`config.mk`:
```
export PLATFORM = ihp-sg13g2
export DESIGN_NAME = vga_timing_gen
export DESIGN_NICKNAME = d
export VERILOG_FILES = /design/src/rtl/vga_timing_gen.sv
export SDC_FILE = /design/constraint.sdc
export NUM_CORES = 1
export LEC_CHECK = 0
export ABC_AREA = 1
export BUFFER_PORTS_ARGS = -buffer_cell sg13g2_buf_2
export CAP_MARGIN = 20
export CORE_MARGIN = 20
export CORE_UTILIZATION = 35
export CTS_BUF_LIST = sg13g2_buf_2 sg13g2_buf_4 sg13g2_buf_8
export CTS_CLUSTER_DIAMETER = 200
export DETAILED_ROUTE_END_ITERATION = 8
export PLACE_DENSITY_LB_ADDON = 0.12
export SLEW_MARGIN = 40
export SYNTH_ARGS = -nofsm -noshare
export SYNTH_HDL_FRONTEND = slang
export SYNTH_SLANG_ARGS = --single-unit
```
`constraint.sdc`:
```
create_clock -name i_clk -period 1.54 [get_ports i_clk]
set_input_delay 0.154 -clock i_clk [delete_from_list [all_inputs] [get_ports i_clk]]
set_output_delay 0.154 -clock i_clk [all_outputs]
set_load 0.01 [all_outputs]
```
`src/rtl/vga_timing_gen.sv`:
```
// vga_timing_gen
//   Parametrised VGA raster timing generator. Divides the system clock into a pixel strobe,
//   walks a horizontal/vertical raster and produces registered sync, blanking, scaled
//   framebuffer coordinates, a vblank NMI and a vblank-synchronised double-buffer swap.
//
// Ports
//   i_clk            system clock
//   i_rst_n          asynchronous active-low reset
//   i_enable         raster run; low holds the generator idle at (0,0)
//   i_nmi_enable     enable the vblank NMI
//   i_nmi_ack        level; high clears a pending NMI
//   i_swap_req       one-cycle pulse requesting a buffer swap at the next vblank start
//   o_px_clock       one-cycle pixel strobe, every PX_DIV clocks
//   o_hsync/o_vsync  syncs, active level HSYNC_POL/VSYNC_POL
//   o_hblank         HCount >= H_VISIBLE
//   o_vblank         VCount >= V_VISIBLE
//   o_visible        ~HBlank & ~VBlank
//   o_fb_x/o_fb_y    framebuffer column/row (counters >> SCALE_SHIFT)
//   o_frame_start    pulse with the pixel strobe at raster position (0,0)
//   o_nmi_n          active-low vblank interrupt
//   o_front_buf      buffer currently scanned out
//   o_swap_pending   swap requested but not yet applied
module vga_timing_gen #(
    parameter int unsigned H_VISIBLE   = 640,
    parameter int unsigned H_FRONT     = 16,
    parameter int unsigned H_SYNC      = 96,
    parameter int unsigned H_BACK      = 48,
    parameter int unsigned V_VISIBLE   = 480,
    parameter int unsigned V_FRONT     = 10,
    parameter int unsigned V_SYNC      = 2,
    parameter int unsigned V_BACK      = 33,
    parameter int unsigned PX_DIV      = 2,
    parameter bit          HSYNC_POL   = 1'b0,
    parameter bit          VSYNC_POL   = 1'b0,
    parameter int unsigned SCALE_SHIFT = 2,
    localparam int unsigned FBX_W = ($clog2(H_VISIBLE >> SCALE_SHIFT) > 0) ?
                                    $clog2(H_VISIBLE >> SCALE_SHIFT) : 1,
    localparam int unsigned FBY_W = ($clog2(V_VISIBLE >> SCALE_SHIFT) > 0) ?
                                    $clog2(V_VISIBLE >> SCALE_SHIFT) : 1
) (
    input  logic             i_clk,
    input  logic             i_rst_n,
    input  logic             i_enable,
    input  logic             i_nmi_enable,
    input  logic             i_nmi_ack,
    input  logic             i_swap_req,
    output logic             o_px_clock,
    output logic             o_hsync,
    output logic             o_vsync,
    output logic             o_hblank,
    output logic             o_vblank,
    output logic             o_visible,
    output logic [FBX_W-1:0] o_fb_x,
    output logic [FBY_W-1:0] o_fb_y,
    output logic             o_frame_start,
    output logic             o_nmi_n,
    output logic             o_front_buf,
    output logic             o_swap_pending
);

    localparam int unsigned H_TOTAL = H_VISIBLE + H_FRONT + H_SYNC + H_BACK;
    localparam int unsigned V_TOTAL = V_VISIBLE + V_FRONT + V_SYNC + V_BACK;
    localparam int unsigned HW      = $clog2(H_TOTAL);
    localparam int unsigned VW      = $clog2(V_TOTAL);
    localparam int unsigned DW      = (PX_DIV > 1) ? $clog2(PX_DIV) : 1;

    localparam logic [DW-1:0] D_LAST  = DW'(PX_DIV - 1);
    localparam logic [HW-1:0] H_LAST  = HW'(H_TOTAL - 1);
    localparam logic [VW-1:0] V_LAST  = VW'(V_TOTAL - 1);
    localparam logic [HW-1:0] H_VIS_L = HW'(H_VISIBLE);
    localparam logic [VW-1:0] V_VIS_L = VW'(V_VISIBLE);
    // Sync windows compared one bit wider so a zero back porch cannot overflow the end value.
    localparam logic [HW:0]   H_SS    = (HW+1)'(H_VISIBLE + H_FRONT);
    localparam logic [HW:0]   H_SE    = (HW+1)'(H_VISIBLE + H_FRONT + H_SYNC);
    localparam logic [VW:0]   V_SS    = (VW+1)'(V_VISIBLE + V_FRONT);
    localparam logic [VW:0]   V_SE    = (VW+1)'(V_VISIBLE + V_FRONT + V_SYNC);

    logic [DW-1:0]    r_div;
    logic [HW-1:0]    r_hcount;
    logic [VW-1:0]    r_vcount;
    logic             r_px_clock;
    logic             r_hsync;
    logic             r_vsync;
    logic             r_hblank;
    logic             r_vblank;
    logic             r_visible;
    logic [FBX_W-1:0] r_fb_x;
    logic [FBY_W-1:0] r_fb_y;
    logic             r_frame_start;
    logic             r_nmi_n;
    logic             r_front_buf;
    logic             r_swap_pending;

    logic [DW-1:0]    w_div_d;
    logic [HW-1:0]    w_h_d;
    logic [VW-1:0]    w_v_d;
    logic             w_tick;
    logic             w_event;
    logic             w_hblank_d;
    logic             w_vblank_d;
    logic             w_hsync_act;
    logic             w_vsync_act;

    // Counter next state. The registered strobe marks the cycle in which the divider sits at
    // PX_DIV-1; the counters step on the edge that ends that cycle.
    always_comb begin
        w_div_d = '0;
        w_h_d   = '0;
        w_v_d   = '0;
        w_tick  = 1'b0;
        w_event = 1'b0;
        if (i_enable) begin
            w_div_d = (r_div == D_LAST) ? '0 : r_div + 1'b1;
            w_tick  = r_px_clock;
            w_h_d   = r_hcount;
            w_v_d   = r_vcount;
            if (w_tick) begin
                if (r_hcount == H_LAST) begin
                    w_h_d = '0;
                    w_v_d = (r_vcount == V_LAST) ? '0 : r_vcount + 1'b1;
                end else begin
                    w_h_d = r_hcount + 1'b1;
                end
            end
            // Vblank start: the strobe that moves the raster onto (0, V_VISIBLE).
            w_event = w_tick && (w_h_d == '0) && (w_v_d == V_VIS_L);
        end
    end

    // Raster outputs are decoded from the next counter values so they register alongside them.
    always_comb begin
        w_hblank_d  = i_enable && (w_h_d >= H_VIS_L);
        w_vblank_d  = i_enable && (w_v_d >= V_VIS_L);
        w_hsync_act = i_enable && ({1'b0, w_h_d} >= H_SS) && ({1'b0, w_h_d} < H_SE);
        w_vsync_act = i_enable && ({1'b0, w_v_d} >= V_SS) && ({1'b0, w_v_d} < V_SE);
    end

    always_ff @(posedge i_clk or negedge i_rst_n) begin
        if (!i_rst_n) begin
            r_div          <= '0;
            r_hcount       <= '0;
            r_vcount       <= '0;
            r_px_clock     <= 1'b0;
            r_hsync        <= ~HSYNC_POL;
            r_vsync        <= ~VSYNC_POL;
            r_hblank       <= 1'b0;
            r_vblank       <= 1'b0;
            r_visible      <= 1'b0;
            r_fb_x         <= '0;
            r_fb_y         <= '0;
            r_frame_start  <= 1'b0;
            r_nmi_n        <= 1'b1;
            r_front_buf    <= 1'b0;
            r_swap_pending <= 1'b0;
        end else begin
            r_div         <= w_div_d;
            r_hcount      <= w_h_d;
            r_vcount      <= w_v_d;
            r_px_clock    <= i_enable && (w_div_d == D_LAST);
            r_hsync       <= w_hsync_act ? HSYNC_POL : ~HSYNC_POL;
            r_vsync       <= w_vsync_act ? VSYNC_POL : ~VSYNC_POL;
            r_hblank      <= w_hblank_d;
            r_vblank      <= w_vblank_d;
            r_visible     <= i_enable && !w_hblank_d && !w_vblank_d;
            r_fb_x        <= (i_enable && !w_hblank_d && !w_vblank_d) ?
                             FBX_W'(w_h_d >> SCALE_SHIFT) : '0;
            r_fb_y        <= (i_enable && !w_vblank_d) ? FBY_W'(w_v_d >> SCALE_SHIFT) : '0;
            r_frame_start <= i_enable && (w_div_d == D_LAST) && (w_h_d == '0) && (w_v_d == '0);

            // Vblank start beats a simultaneous acknowledge.
            if (w_event && i_nmi_enable) begin
                r_nmi_n <= 1'b0;
            end else if (i_nmi_ack || !i_nmi_enable) begin
                r_nmi_n <= 1'b1;
            end

            // A request arriving on the vblank edge itself waits for the following vblank.
            if (w_event) begin
                if (r_swap_pending) begin
                    r_front_buf <= ~r_front_buf;
                end
                r_swap_pending <= i_swap_req;
            end else if (i_swap_req) begin
                r_swap_pending <= 1'b1;
            end
        end
    end

    assign o_px_clock     = r_px_clock;
    assign o_hsync        = r_hsync;
    assign o_vsync        = r_vsync;
    assign o_hblank       = r_hblank;
    assign o_vblank       = r_vblank;
    assign o_visible      = r_visible;
    assign o_fb_x         = r_fb_x;
    assign o_fb_y         = r_fb_y;
    assign o_frame_start  = r_frame_start;
    assign o_nmi_n        = r_nmi_n;
    assign o_front_buf    = r_front_buf;
    assign o_swap_pending = r_swap_pending;

endmodule

```
==> metrics.md, run 1 <==
| Metric | Value |
|---|---|
| Largest net degree at the start of global routing | 9 |
| Min-delay worst type | in2reg |
| Number of max-fanout violations in the final report | 0 |
| Most frequent standard cell in the layout excluding fill and tap cells | buf_1 |
| Synthesized Nets | about 250 |
| Number of top-level pins | 31 |
| Worst Path Required | 1.66 ns |
| Initial standard-cell utilization of the core | 36.1% |
| DRC violation count after routing | 0 |
| Largest stage delay, worst path | about 0.23 ns |
| Most common cell type on the critical path | nand3_1 |
| Number of register bits inferred by synthesis | 45 |
| Post-route design area | 5250 um2 |
| Antenna Diode Count | 0 |
| Part of the cycle the worst path needs | 102% |
| Number of global-route vias before repair | 2008 |
| Count of vias placed by the detailed router | ~2000 |
| Cell count of the worst hold path | 2 |
| Combinational family with the most area after synthesis | simple AND/OR/NAND/NOR gates |
| First-iteration detailed-routing DRC count | 68 |
| Actual transition at the worst max-transition pin | 0.263 ns |
| Final slew viol count | 0 |
| Failing checks | setup timing |
| Headroom to the max-slew limit | between 80% and 90% |
| Post-synthesis simple-gate area fraction | between 30% and 40% |
| Standard cell with the maximum stage delay on the critical path | nand3_1 |
| Synthesis warning total | 1 |
| Wirelength per Cell | 20.6 um |
| Number of standard cells after synthesis | 245 |
| Combined global-route utilization of all metal layers | under 10% |
| Area of the core | 10700 um2 |
| Max-cap violations | 0 |
| Critical path origin | r_hcount[6]$_DFF_PN0_ |
| Terminating pin of the worst hold path | o_nmi_n$_DFFE_PN1P_ |
| Antenna violations before repair | 0 |
| Synthesized-area fraction occupied by ao, oa, aoi and oai cells | 1.93% |
| Reg2Reg Depth | 13 |
| Clock-pin slew on the worst setup and hold paths | about 0.050 ns |
| Power after layout | 0.00213 W |
| DRT Pass-1 Iters | 4 |
| Xor/xnor share of the synthesized area | 2.26% |
| Number of cell rows | 27 |
| Die Footprint | between 20000 and 25000 um2 |
| Proportion of synthesized chip area in sequential cells | 57.2% |
| Startpoint kind of the worst setup timing path | flip-flop |
| Number of antenna-violating nets in the routed design | 0 |
| Post-detail-place hpwl | 5810 um |
| Overflow left after global routing | 0 |
| Post-route worst setup slack | -0.0343 ns |
| Setup-violating endpoint count in the final report | 15 |
| Power per cell area | a little over 400 nW/um2 |
| Die X-Extent | approximately 140 um |
| DP Cell Count | 342 |
| RR Endpoint | o_front_buf$_DFFE_PN0P_ |
| Netlist area before placement | 3860 um2 |
| Number of H-tree levels | 3 |
| Hold Buf Count CTS | 0 |
| Run status | finished, violations left |
| Post-placement setup slack | -0.0424 ns |
| Nature of the critical path endpoint | flip-flop |
| Maximum clock skew at final layout | ~0.0066 ns |
| CTS tree | built |
| Register-to-register setup slack | -0.03 ns |
| Worst reg2reg startpoint | r_hcount[6]$_DFF_PN0_ |
| Final critical delay including setup and external delays | 1.57 ns |
| Buffer and inverter count on the worst path | 2 |
| Worst IR drop on VDD | 0.00957 V |
| First-pass GRT wire length | 12100 um |
| I/O Buffers | 30 |
| Final non-filler cell total | around 380 |
| # nets final | 388 |
| TritonCTS Sinks | 45 |
| Syn avg cell area | about 16 um2 |
| Classification of the worst setup path | reg2reg |
| Tapcells | 0 |
| Hold Crit Start | i_nmi_enable |
| Latest clock arrival within the worst-skew pair | approximately 0.23 ns |
| Maximum achievable frequency | between 600 and 700 MHz |
| Area of placed instances | about 4600 um2 |
| Number of buffers added by the clock tree synthesis step | 9 |
| Number of distinct library cells after synthesis | 26 |
| Signal arrival time at the worst endpoint | 1.69 ns |
| Maximum fanout along the worst path | 6 |
| Fraction of layout cells with a size suffix above 1 | 30.0% |
| Mux contribution to synthesized area | 0% |
| Category of cells accounting for the largest share of critical-path delay | simple AND/OR/NAND/NOR gates |
| Unrepaired setup endpoints after global routing | true |
| Max Buffers Root-to-Sink | 2 |
| Dominant register cell in the synthesized netlist | dfrbpq_1 |
| Most used cells in the layout excluding fill and tap cells | 79 x buf_1, 43 x buf_2, 36 x dfrbpq_1 |
| Synthesis-to-layout area growth | 36.1% |
| Final routed wirelength across all metal layers | 7900 um |
| Routability congestion estimate from global placement | 0.508 |
| Final Hold Fails | 0 |
| Total Neg Setup Slack | -0.208 ns |
| Buffer cell driving the clock tree root | buf_4 |
| Critical Path, Cell by Cell | inv_4, buf_8, nand2_2, nor2_2, nand3_1, nand2b_1, nand3_1, nand2_1, nor2_1, nand3_1, nor3_2, nand3_1, nand2_1 |
| Number of vias per cell after detailed routing | around 5.2 |
| Static power due to leakage | roughly 360 nW |
| Chip Height | 145 um |
worst register-to-register path: stages, from the launching register on:
cell      delay, ns
dfrbpq_2       0.20
inv_4          0.04
buf_8          0.07
nand2_2        0.05
nor2_2         0.06
nand3_1        0.23
nand2b_1       0.19
nand3_1        0.09
nand2_1        0.06
nor2_1         0.06
nand3_1        0.12
nor3_2         0.15
nand3_1        0.11
nand2_1        0.04
flip-flops by register name, summed over array words and instances (netlist names):
register,count
o_vblank,1
o_swap_pending,1
o_frame_start,1
r_vcount,10
o_hsync,1
o_hblank,1
o_vsync,1
r_div,1
o_visible,1
r_hcount,10
o_front_buf,1
o_fb_x,8
o_fb_y,7
o_nmi_n,1
layer usage:
metal   routed length, um  vias to the layer above  track usage, %  share of wire, %
Metal5                  0                        -               0                 0
Metal4                 96                        0               0               1.2
Metal3               3710                       22            8.65                47
Metal2               4100                      889            12.5                52
Metal1                  -                     1087               -                 -
cells by family after synthesis:
family,Yosys count
buffers and inverters,38
xor gates and xnor gates,6
DFF,45
AOI/OAI and AO/OA,8
and+or+nand+nor,148
per-stage QoR:
stage               util, %  hold WS, ns
floorplan                 -        0.230
global placement       43.5        0.291
detailed placement     43.5        0.299
CTS                    45.9       0.0559
global route           49.2       0.0404
finish                 49.2       0.0666
what timing repair did:
action                                  CTS  global route
pin swaps                                10            26
endpoints found under the setup margin   20            23
gates resized for setup                  14            44
setup buffers                             9            23
report_power, final:
part	internal, W	switching (W)
Clock	0.000221	0.000263
Combinational	0.0000225	0.0000374
Sequential	0.00158	0.00000244
how the worst max path moves through the flow:
stage          slack, ns                 endpoint  cells after the start
3_5_place_dp       -0.04      o_fb_x[5]$_DFF_PN0_                     13
3_3_place_gp       -0.06      o_fb_x[5]$_DFF_PN0_                     12
4_1_cts            -0.02      o_fb_x[5]$_DFF_PN0_                     13
5_1_grt            -0.18      o_visible$_DFF_PN0_                     14
2_1_floorplan       0.11      o_fb_x[5]$_DFF_PN0_                     11
6_report           -0.03  o_front_buf$_DFFE_PN0P_                     13
cell usage after synthesis (2+ instances only):
cell type   n  area, um2
nor3_2      3       49.0
and2_1      3       27.2
nand3_1    13        118
inv_2       4       29.0
nor2b_1     8       72.6
xnor2_1     4       58.1
nand2_1    39        283
nand2_2     4       43.5
o21ai_1     4       36.3
dfrbpq_1   45       2200
nor3_1     16        145
nand2b_1    6       54.4
a21oi_1     3       27.2
nand4_1     5       54.4
nor4_1      2       21.8
xor2_1      2       29.0
nor2_1     44        319
inv_1      32        174
area by class of cell:
type	instances	area (um2)
clock buffers	9	131
clock inverters	3	16.3
multi-input cells	162	1570
repair buffers	128	1100
inverters	36	209
fillers	651	5430
flip-flops and latches	45	2220
Note: power is estimated with default switching activity, not from simulation.
==> run 2, diff against run 1 <==
==> constraint.sdc (replaced) <==
create_clock -name i_clk -period 1.54 [get_ports i_clk]
set_input_delay 0.308 -clock i_clk [delete_from_list [all_inputs] [get_ports i_clk]]
set_output_delay 0.308 -clock i_clk [all_outputs]
set_load 0.01 [all_outputs]
==> metrics.md, run 2 (same netlist as run 1, synthesis figures left out) <==
| Metric | Value |
|---|---|
| Largest net degree at the start of global routing | 9 |
| Setup-violating endpoint count in the final report | 0 |
| Reg2Reg Depth | 13 |
| Min-delay worst type | in2reg |
| Routability congestion estimate from global placement | 0.506 |
| Post-route design area | 5320 um2 |
| Classification of the worst setup path | reg2reg |
| Cell count of the worst hold path | 2 |
| Number of cell rows | 27 |
| Unrepaired setup endpoints after global routing | true |
| DRC violation count after routing | 0 |
| Signal arrival time at the worst endpoint | 1.64 ns |
| Metal4 wirelength from detailed routing | 102 um |
| CTS tree | built |
| Most common cell type on the critical path | nand3_1 |
| Largest stage delay, worst path | 0.21 ns |
| Number of top-level pins | 31 |
| Nature of the critical path endpoint | flip-flop |
| Routed Metal2 length | 4090 um |
| Headroom to the max-slew limit | 89.3% |
| Antenna Diode Count | 0 |
| Minimum hold slack | 0.223 ns |
| Initial standard-cell utilization of the core | 36.1% |
| Most used cells in the layout excluding fill and tap cells | 81 x buf_1, 43 x buf_2, 38 x dfrbpq_1 |
| Startpoint kind of the worst setup timing path | flip-flop |
| WL Metal3 | 3780 um |
| Final routed wirelength across all metal layers | approximately 8000 um |
| Area of the core | 10700 um2 |
| Worst IR drop on VDD | 0.00730 V |
| Max-cap violations | 0 |
| Final critical delay including setup and external delays | 1.52 ns |
| Post-route worst setup slack | 0.0183 ns |
| Combined global-route utilization of all metal layers | 5.23% |
| Actual transition at the worst max-transition pin | around 0.27 ns |
| Number of antenna-violating nets in the routed design | 0 |
| Reg area | 2220 um2 |
| Final slew viol count | 0 |
| Cell internal pwr | 0.00183 W |
| Final non-filler cell total | 386 |
| Count of vias placed by the detailed router | 1979 |
| Comb power frac | between 2 and 3% |
| DRT Pass-1 Iters | 4 |
| Core utilization of the finished layout | 49.8% |
| Most frequent standard cell in the layout excluding fill and tap cells | buf_1 |
| Number of buffers added by the clock tree synthesis step | 9 |
| Overflow left after global routing | 0 |
| Antenna violations before repair | 0 |
| Buffer cell driving the clock tree root | buf_4 |
| Area of placed instances | 4670 um2 |
| Maximum achievable frequency | 657 MHz |
| First-pass GRT wire length | ~12000 um |
| # fillers | between 600 and 700 |
| Latest clock arrival within the worst-skew pair | approximately 0.24 ns |
| Switching fraction of total power | 14.3% |
| Synthesis-to-layout area growth | 37.9% |
| Die X-Extent | 145 um |
| Hold Buf Count CTS | 0 |
| Number of H-tree levels | 3 |
| Number of max-fanout violations in the final report | 0 |
| Number of vias per cell after detailed routing | 5.13 |
| Post-detail-place hpwl | 6040 um |
| Die Footprint | 21000 um2 |
| Worst Path Required | 1.66 ns |
| Static power due to leakage | 355 nW |
| Chip Height | 145 um |
| TritonCTS Sinks | 45 |
| Final Hold Fails | 0 |
| Max Buffers Root-to-Sink | 2 |
| DP Cell Count | 345 |
| Maximum fanout along the worst path | 6 |
| Wirelength per Cell | 20.6 um |
| Net Switching | a little over 0.0003 W |
| Area used by multi-input combinational logic | approximately 1600 um2 |
| Number of global-route vias before repair | between 2000 and 2500 |
| Power per cell area | about 400 nW/um2 |
| Part of the cycle the worst path needs | 98.8% |
| # nets final | just under 400 |
| Post-placement setup slack | -0.132 ns |
| Tapcells | 0 |
| Run status | complete, no violations |
| Maximum clock skew at final layout | 0.0118 ns |
| Critical Path, Cell by Cell | buf_2, nand2_1, nor2_1, nand3_1, nor2_2, nor2_2, nand2_2, nand3_1, nor2_1, nand3_1, nor3_2, nand2b_1, nand2b_1 |
| Part of the total power dissipated in sequential elements | 74.4% |
| Standard cell with the maximum stage delay on the critical path | nand3_1 |
| Clock Power Share | 22.8% |
| I/O Buffers | 30 |
| First-iteration detailed-routing DRC count | 84 |
| Fraction of layout cells with a size suffix above 1 | 31.6% |
| Clock-pin slew on the worst setup and hold paths | 0.05 ns |
[run 2: cell count changes in the layout (fill, tap and decap cells not counted), sizes merged]
cell	delta
buf	+3
[run 2: routing by layer]
layer / vias up / global-route usage, % / part of all wire, %
Metal4: 0 / 0 / 1.3
Metal2: 875 / 12.2 / 51
Metal1: 1088 / - / -
Metal3: 16 / 9.03 / 47
Metal5: - / 0 / 0
[run 2: power by group through the flow]
stage	clock [W]	combinational, W	sequential, W
4_1_cts	0.000505	0.0000593	0.00158
3_5_place_dp	0	0.0000589	0.00160
5_1_grt	0.000550	0.0000680	0.00158
3_3_place_gp	0	0.0000590	0.00160
2_1_floorplan	0	0.0000143	0.00161
6_report	0.000485	0.0000610	0.00158
[run 2: metrics by stage]
step           TNS, ns  total power (W)
2_1_floorplan        0          0.00162
3_3_place_gp     -2.12          0.00166
3_5_place_dp     -2.23          0.00166
4_1_cts              0          0.00215
5_1_grt          -1.60          0.00220
6_report             0          0.00213
[run 2: worst paths after layout]
kind,startpoint,endpoint,slack [ns]
max,r_hcount[4]$_DFF_PN0_,o_swap_pending$_DFFE_PN0P_,0.02
min,i_nmi_enable,o_nmi_n$_DFFE_PN1P_,0.22
max reg2reg,r_hcount[4]$_DFF_PN0_,o_swap_pending$_DFFE_PN0P_,0.02
min reg2reg,o_front_buf$_DFFE_PN0P_,o_front_buf$_DFFE_PN0P_,0.32
max in group asynchronous,i_rst_n,o_fb_x[1]$_DFF_PN0_,0.78
min in group asynchronous,i_rst_n,o_nmi_n$_DFFE_PN1P_,0.31
[run 2: area by class of cell]
cell class | instances | area share (%)
clock inverter | 3 | 0.307
clock buffer | 9 | 2.46
sequential | 45 | 41.7
timing repair buffer | 131 | 21.3
inverter | 36 | 3.96
multi-input combinational | 162 | 30.3
[run 2: critical path, delay by kind of cell, from the launching register on]
kind                   cells  cell delay [ns]
DFF                        1             0.19
and+or+nand+nor           12             1.11
buffers and inverters      1             0.09
[run 2: what timing repair did]
| item | 4_1_cts | 5_1_grt |
|---|---|---|
| gates resized for setup | 11 | 49 |
| endpoints found under the setup margin | 21 | 24 |
| hold endpoints to repair | 0 | 0 |
| pin swaps | 8 | 41 |
| setup buffers | 13 | 18 |
==> run 3, diff against run 2 <==
- clock period: 1.54 -> 1.8 ns (I/O delays scaled with it)
==> metrics.md, run 3 (same netlist as run 1, synthesis figures left out) <==
| Metric | Value |
|---|---|
| Number of max-fanout violations in the final report | 0 |
| Synthesis-to-layout area growth | 17.7% |
| Latest clock arrival within the worst-skew pair | approximately 0.23 ns |
| # nets final | around 320 |
| Most frequent standard cell in the layout excluding fill and tap cells | nor2_1 |
| Startpoint kind of the worst setup timing path | flip-flop |
| Post-route design area | 4540 um2 |
| Number of buffers added by the clock tree synthesis step | 9 |
| Final critical delay including setup and external delays | 1.64 ns |
| Post-detail-place hpwl | 5390 um |
| Routability congestion estimate from global placement | between 0.5 and 0.6 |
| First-pass GRT wire length | 10700 um |
| Clock-pin slew on the worst setup and hold paths | roughly 0.05 ns |
| Number of H-tree levels | 3 |
| Signal arrival time at the worst endpoint | 1.75 ns |
| Register-to-register setup slack | 0.16 ns |
| Worst Setup EP | o_fb_x[5]$_DFF_PN0_ |
| Overflow left after global routing | 0 |
| Buffer cell driving the clock tree root | buf_4 |
| Power per cell area | 397 nW/um2 |
| Setup-violating endpoint count in the final report | 0 |
| Reg2Reg Depth | 13 |
| Critical path origin | r_hcount[7]$_DFF_PN0_ |
| Static power due to leakage | 397 nW |
| Tapcells | 0 |
| RR Endpoint | o_fb_x[5]$_DFF_PN0_ |
| Max Buffers Root-to-Sink | 2 |
| Number of top-level pins | 31 |
| Maximum fanout along the worst path | 7 |
| DRC violation count after routing | 0 |
| Run status | complete, no violations |
| Combined global-route utilization of all metal layers | 4.64% |
| Antenna violations before repair | 0 |
| Worst reg2reg startpoint | r_hcount[7]$_DFF_PN0_ |
| Die Footprint | 21000 um2 |
| Chip Height | roughly 140 um |
| Worst Path Required | 1.91 ns |
| Final slew viol count | 0 |
| Initial standard-cell utilization of the core | 36.1% |
| TritonCTS Sinks | 45 |
| Final routed wirelength across all metal layers | 6950 um |
| Number of antenna-violating nets in the routed design | 0 |
| Antenna Diode Count | 0 |
| Area of placed instances | around 4200 um2 |
| Number of global-route vias before repair | 1792 |
| I/O Buffers | 30 |
| Min-delay worst type | in2reg |
| Headroom to the max-slew limit | 91.0% |
| Most used cells in the layout excluding fill and tap cells | 43 x nor2_1, 42 x dfrbpq_1, 38 x nand2_1 |
| Hold Buf Count CTS | 0 |
| Maximum achievable frequency | around 610 MHz |
| Max-cap violations | 0 |
| Area of the core | between 10000 and 15000 um2 |
| Total Neg Setup Slack | 0 ns |
| DRT Pass-1 Iters | 4 |
| Fraction of layout cells with a size suffix above 1 | 21.1% |
| Nature of the critical path endpoint | flip-flop |
| Worst IR drop on VDD | 0.00776 V |
| Power after layout | 0.00180 W |
| Wirelength per Cell | 21.9 um |
| Die X-Extent | 145 um |
| First-iteration detailed-routing DRC count | 66 |
| Part of the cycle the worst path needs | around nine tenths |
| Number of cell rows | 27 |
| Actual transition at the worst max-transition pin | roughly 0.22 ns |
| # fillers | 681 |
| Maximum clock skew at final layout | slightly below 0.008 ns |
| CTS tree | built |
| Number of vias per cell after detailed routing | 5.36 |
| Classification of the worst setup path | reg2reg |
| Final Hold Fails | 0 |
| Unrepaired setup endpoints after global routing | false |
| Largest net degree at the start of global routing | 9 |
| Count of vias placed by the detailed router | 1700 |
## run 3: cell count changes in the layout (fill, tap and decap cells not counted), sizes merged
cell,before,now
buf,140,71
## run 3: layer usage
layer | part of all wire [%] | track usage (%) | routed length [um]
Metal4 | 1.3 | 0 | 87
Metal3 | 48 | 8.39 | 3360
Metal2 | 50 | 10.4 | 3510
Metal5 | 0 | 0 | 0
## run 3: worst min path at each step
stage | slack (ns) | to | start | depth (start not counted)
after floorplan | 0.28 | o_nmi_n$_DFFE_PN1P_ | o_nmi_n$_DFFE_PN1P_ | 2
after global placement | 0.29 | o_front_buf$_DFFE_PN0P_ | o_front_buf$_DFFE_PN0P_ | 2
after detailed placement | 0.29 | o_front_buf$_DFFE_PN0P_ | o_front_buf$_DFFE_PN0P_ | 2
after CTS | 0.26 | o_nmi_n$_DFFE_PN1P_ | i_nmi_enable | 2
after global routing | 0.25 | o_nmi_n$_DFFE_PN1P_ | i_nmi_enable | 2
final | 0.27 | o_nmi_n$_DFFE_PN1P_ | i_nmi_enable | 2
## run 3: power breakdown
group          internal, W  total [W]  switching [W]
registers          0.00135    0.00136     0.00000266
logic            0.0000147  0.0000429      0.0000282
clock network     0.000189   0.000403       0.000214
total              0.00156    0.00180       0.000245
## run 3: worst max-delay path: stages, from the launching register on
cell and delay [ns]:
dfrbpq_1 0.21, inv_2 0.06, nand2_1 0.06, nor2_1 0.08, nand2_2 0.08, nor4_2 0.12, buf_2 0.12, xor2_1 0.14
nand2_2 0.09, nor3_2 0.10, nand4_1 0.17, nand2b_2 0.07, buf_1 0.15, nor3_1 0.06
## run 3: what timing repair did
action	CTS	global route
pin swaps	1	7
setup endpoints to repair	2	18
gates resized for setup	0	9
setup buffers	3	11
## run 3: through the flow
step | worst slack (ns) | instances | hold slack (ns) | utilization [%]
after floorplan | 0.371 | 245 | 0.284 | -
after global placement | 0.00951 | 291 | 0.293 | 39.6
final | 0.158 | 317 | 0.270 | 42.5
after detailed placement | 0.0153 | 291 | 0.295 | 39.6
after CTS | 0.0617 | 306 | 0.258 | 41.3
after global routing | 0.00210 | 317 | 0.248 | 42.5
## run 3: area by class of cell
cell class	instances	area (um2)	area share, %
Multi-Input combinational cell	162	1440	31.8
Sequential cell	45	2210	48.7
Inverter	36	205	4.52
Timing Repair Buffer	62	533	11.8
Clock inverter	3	16.3	0.360
Clock buffer	9	131	2.88
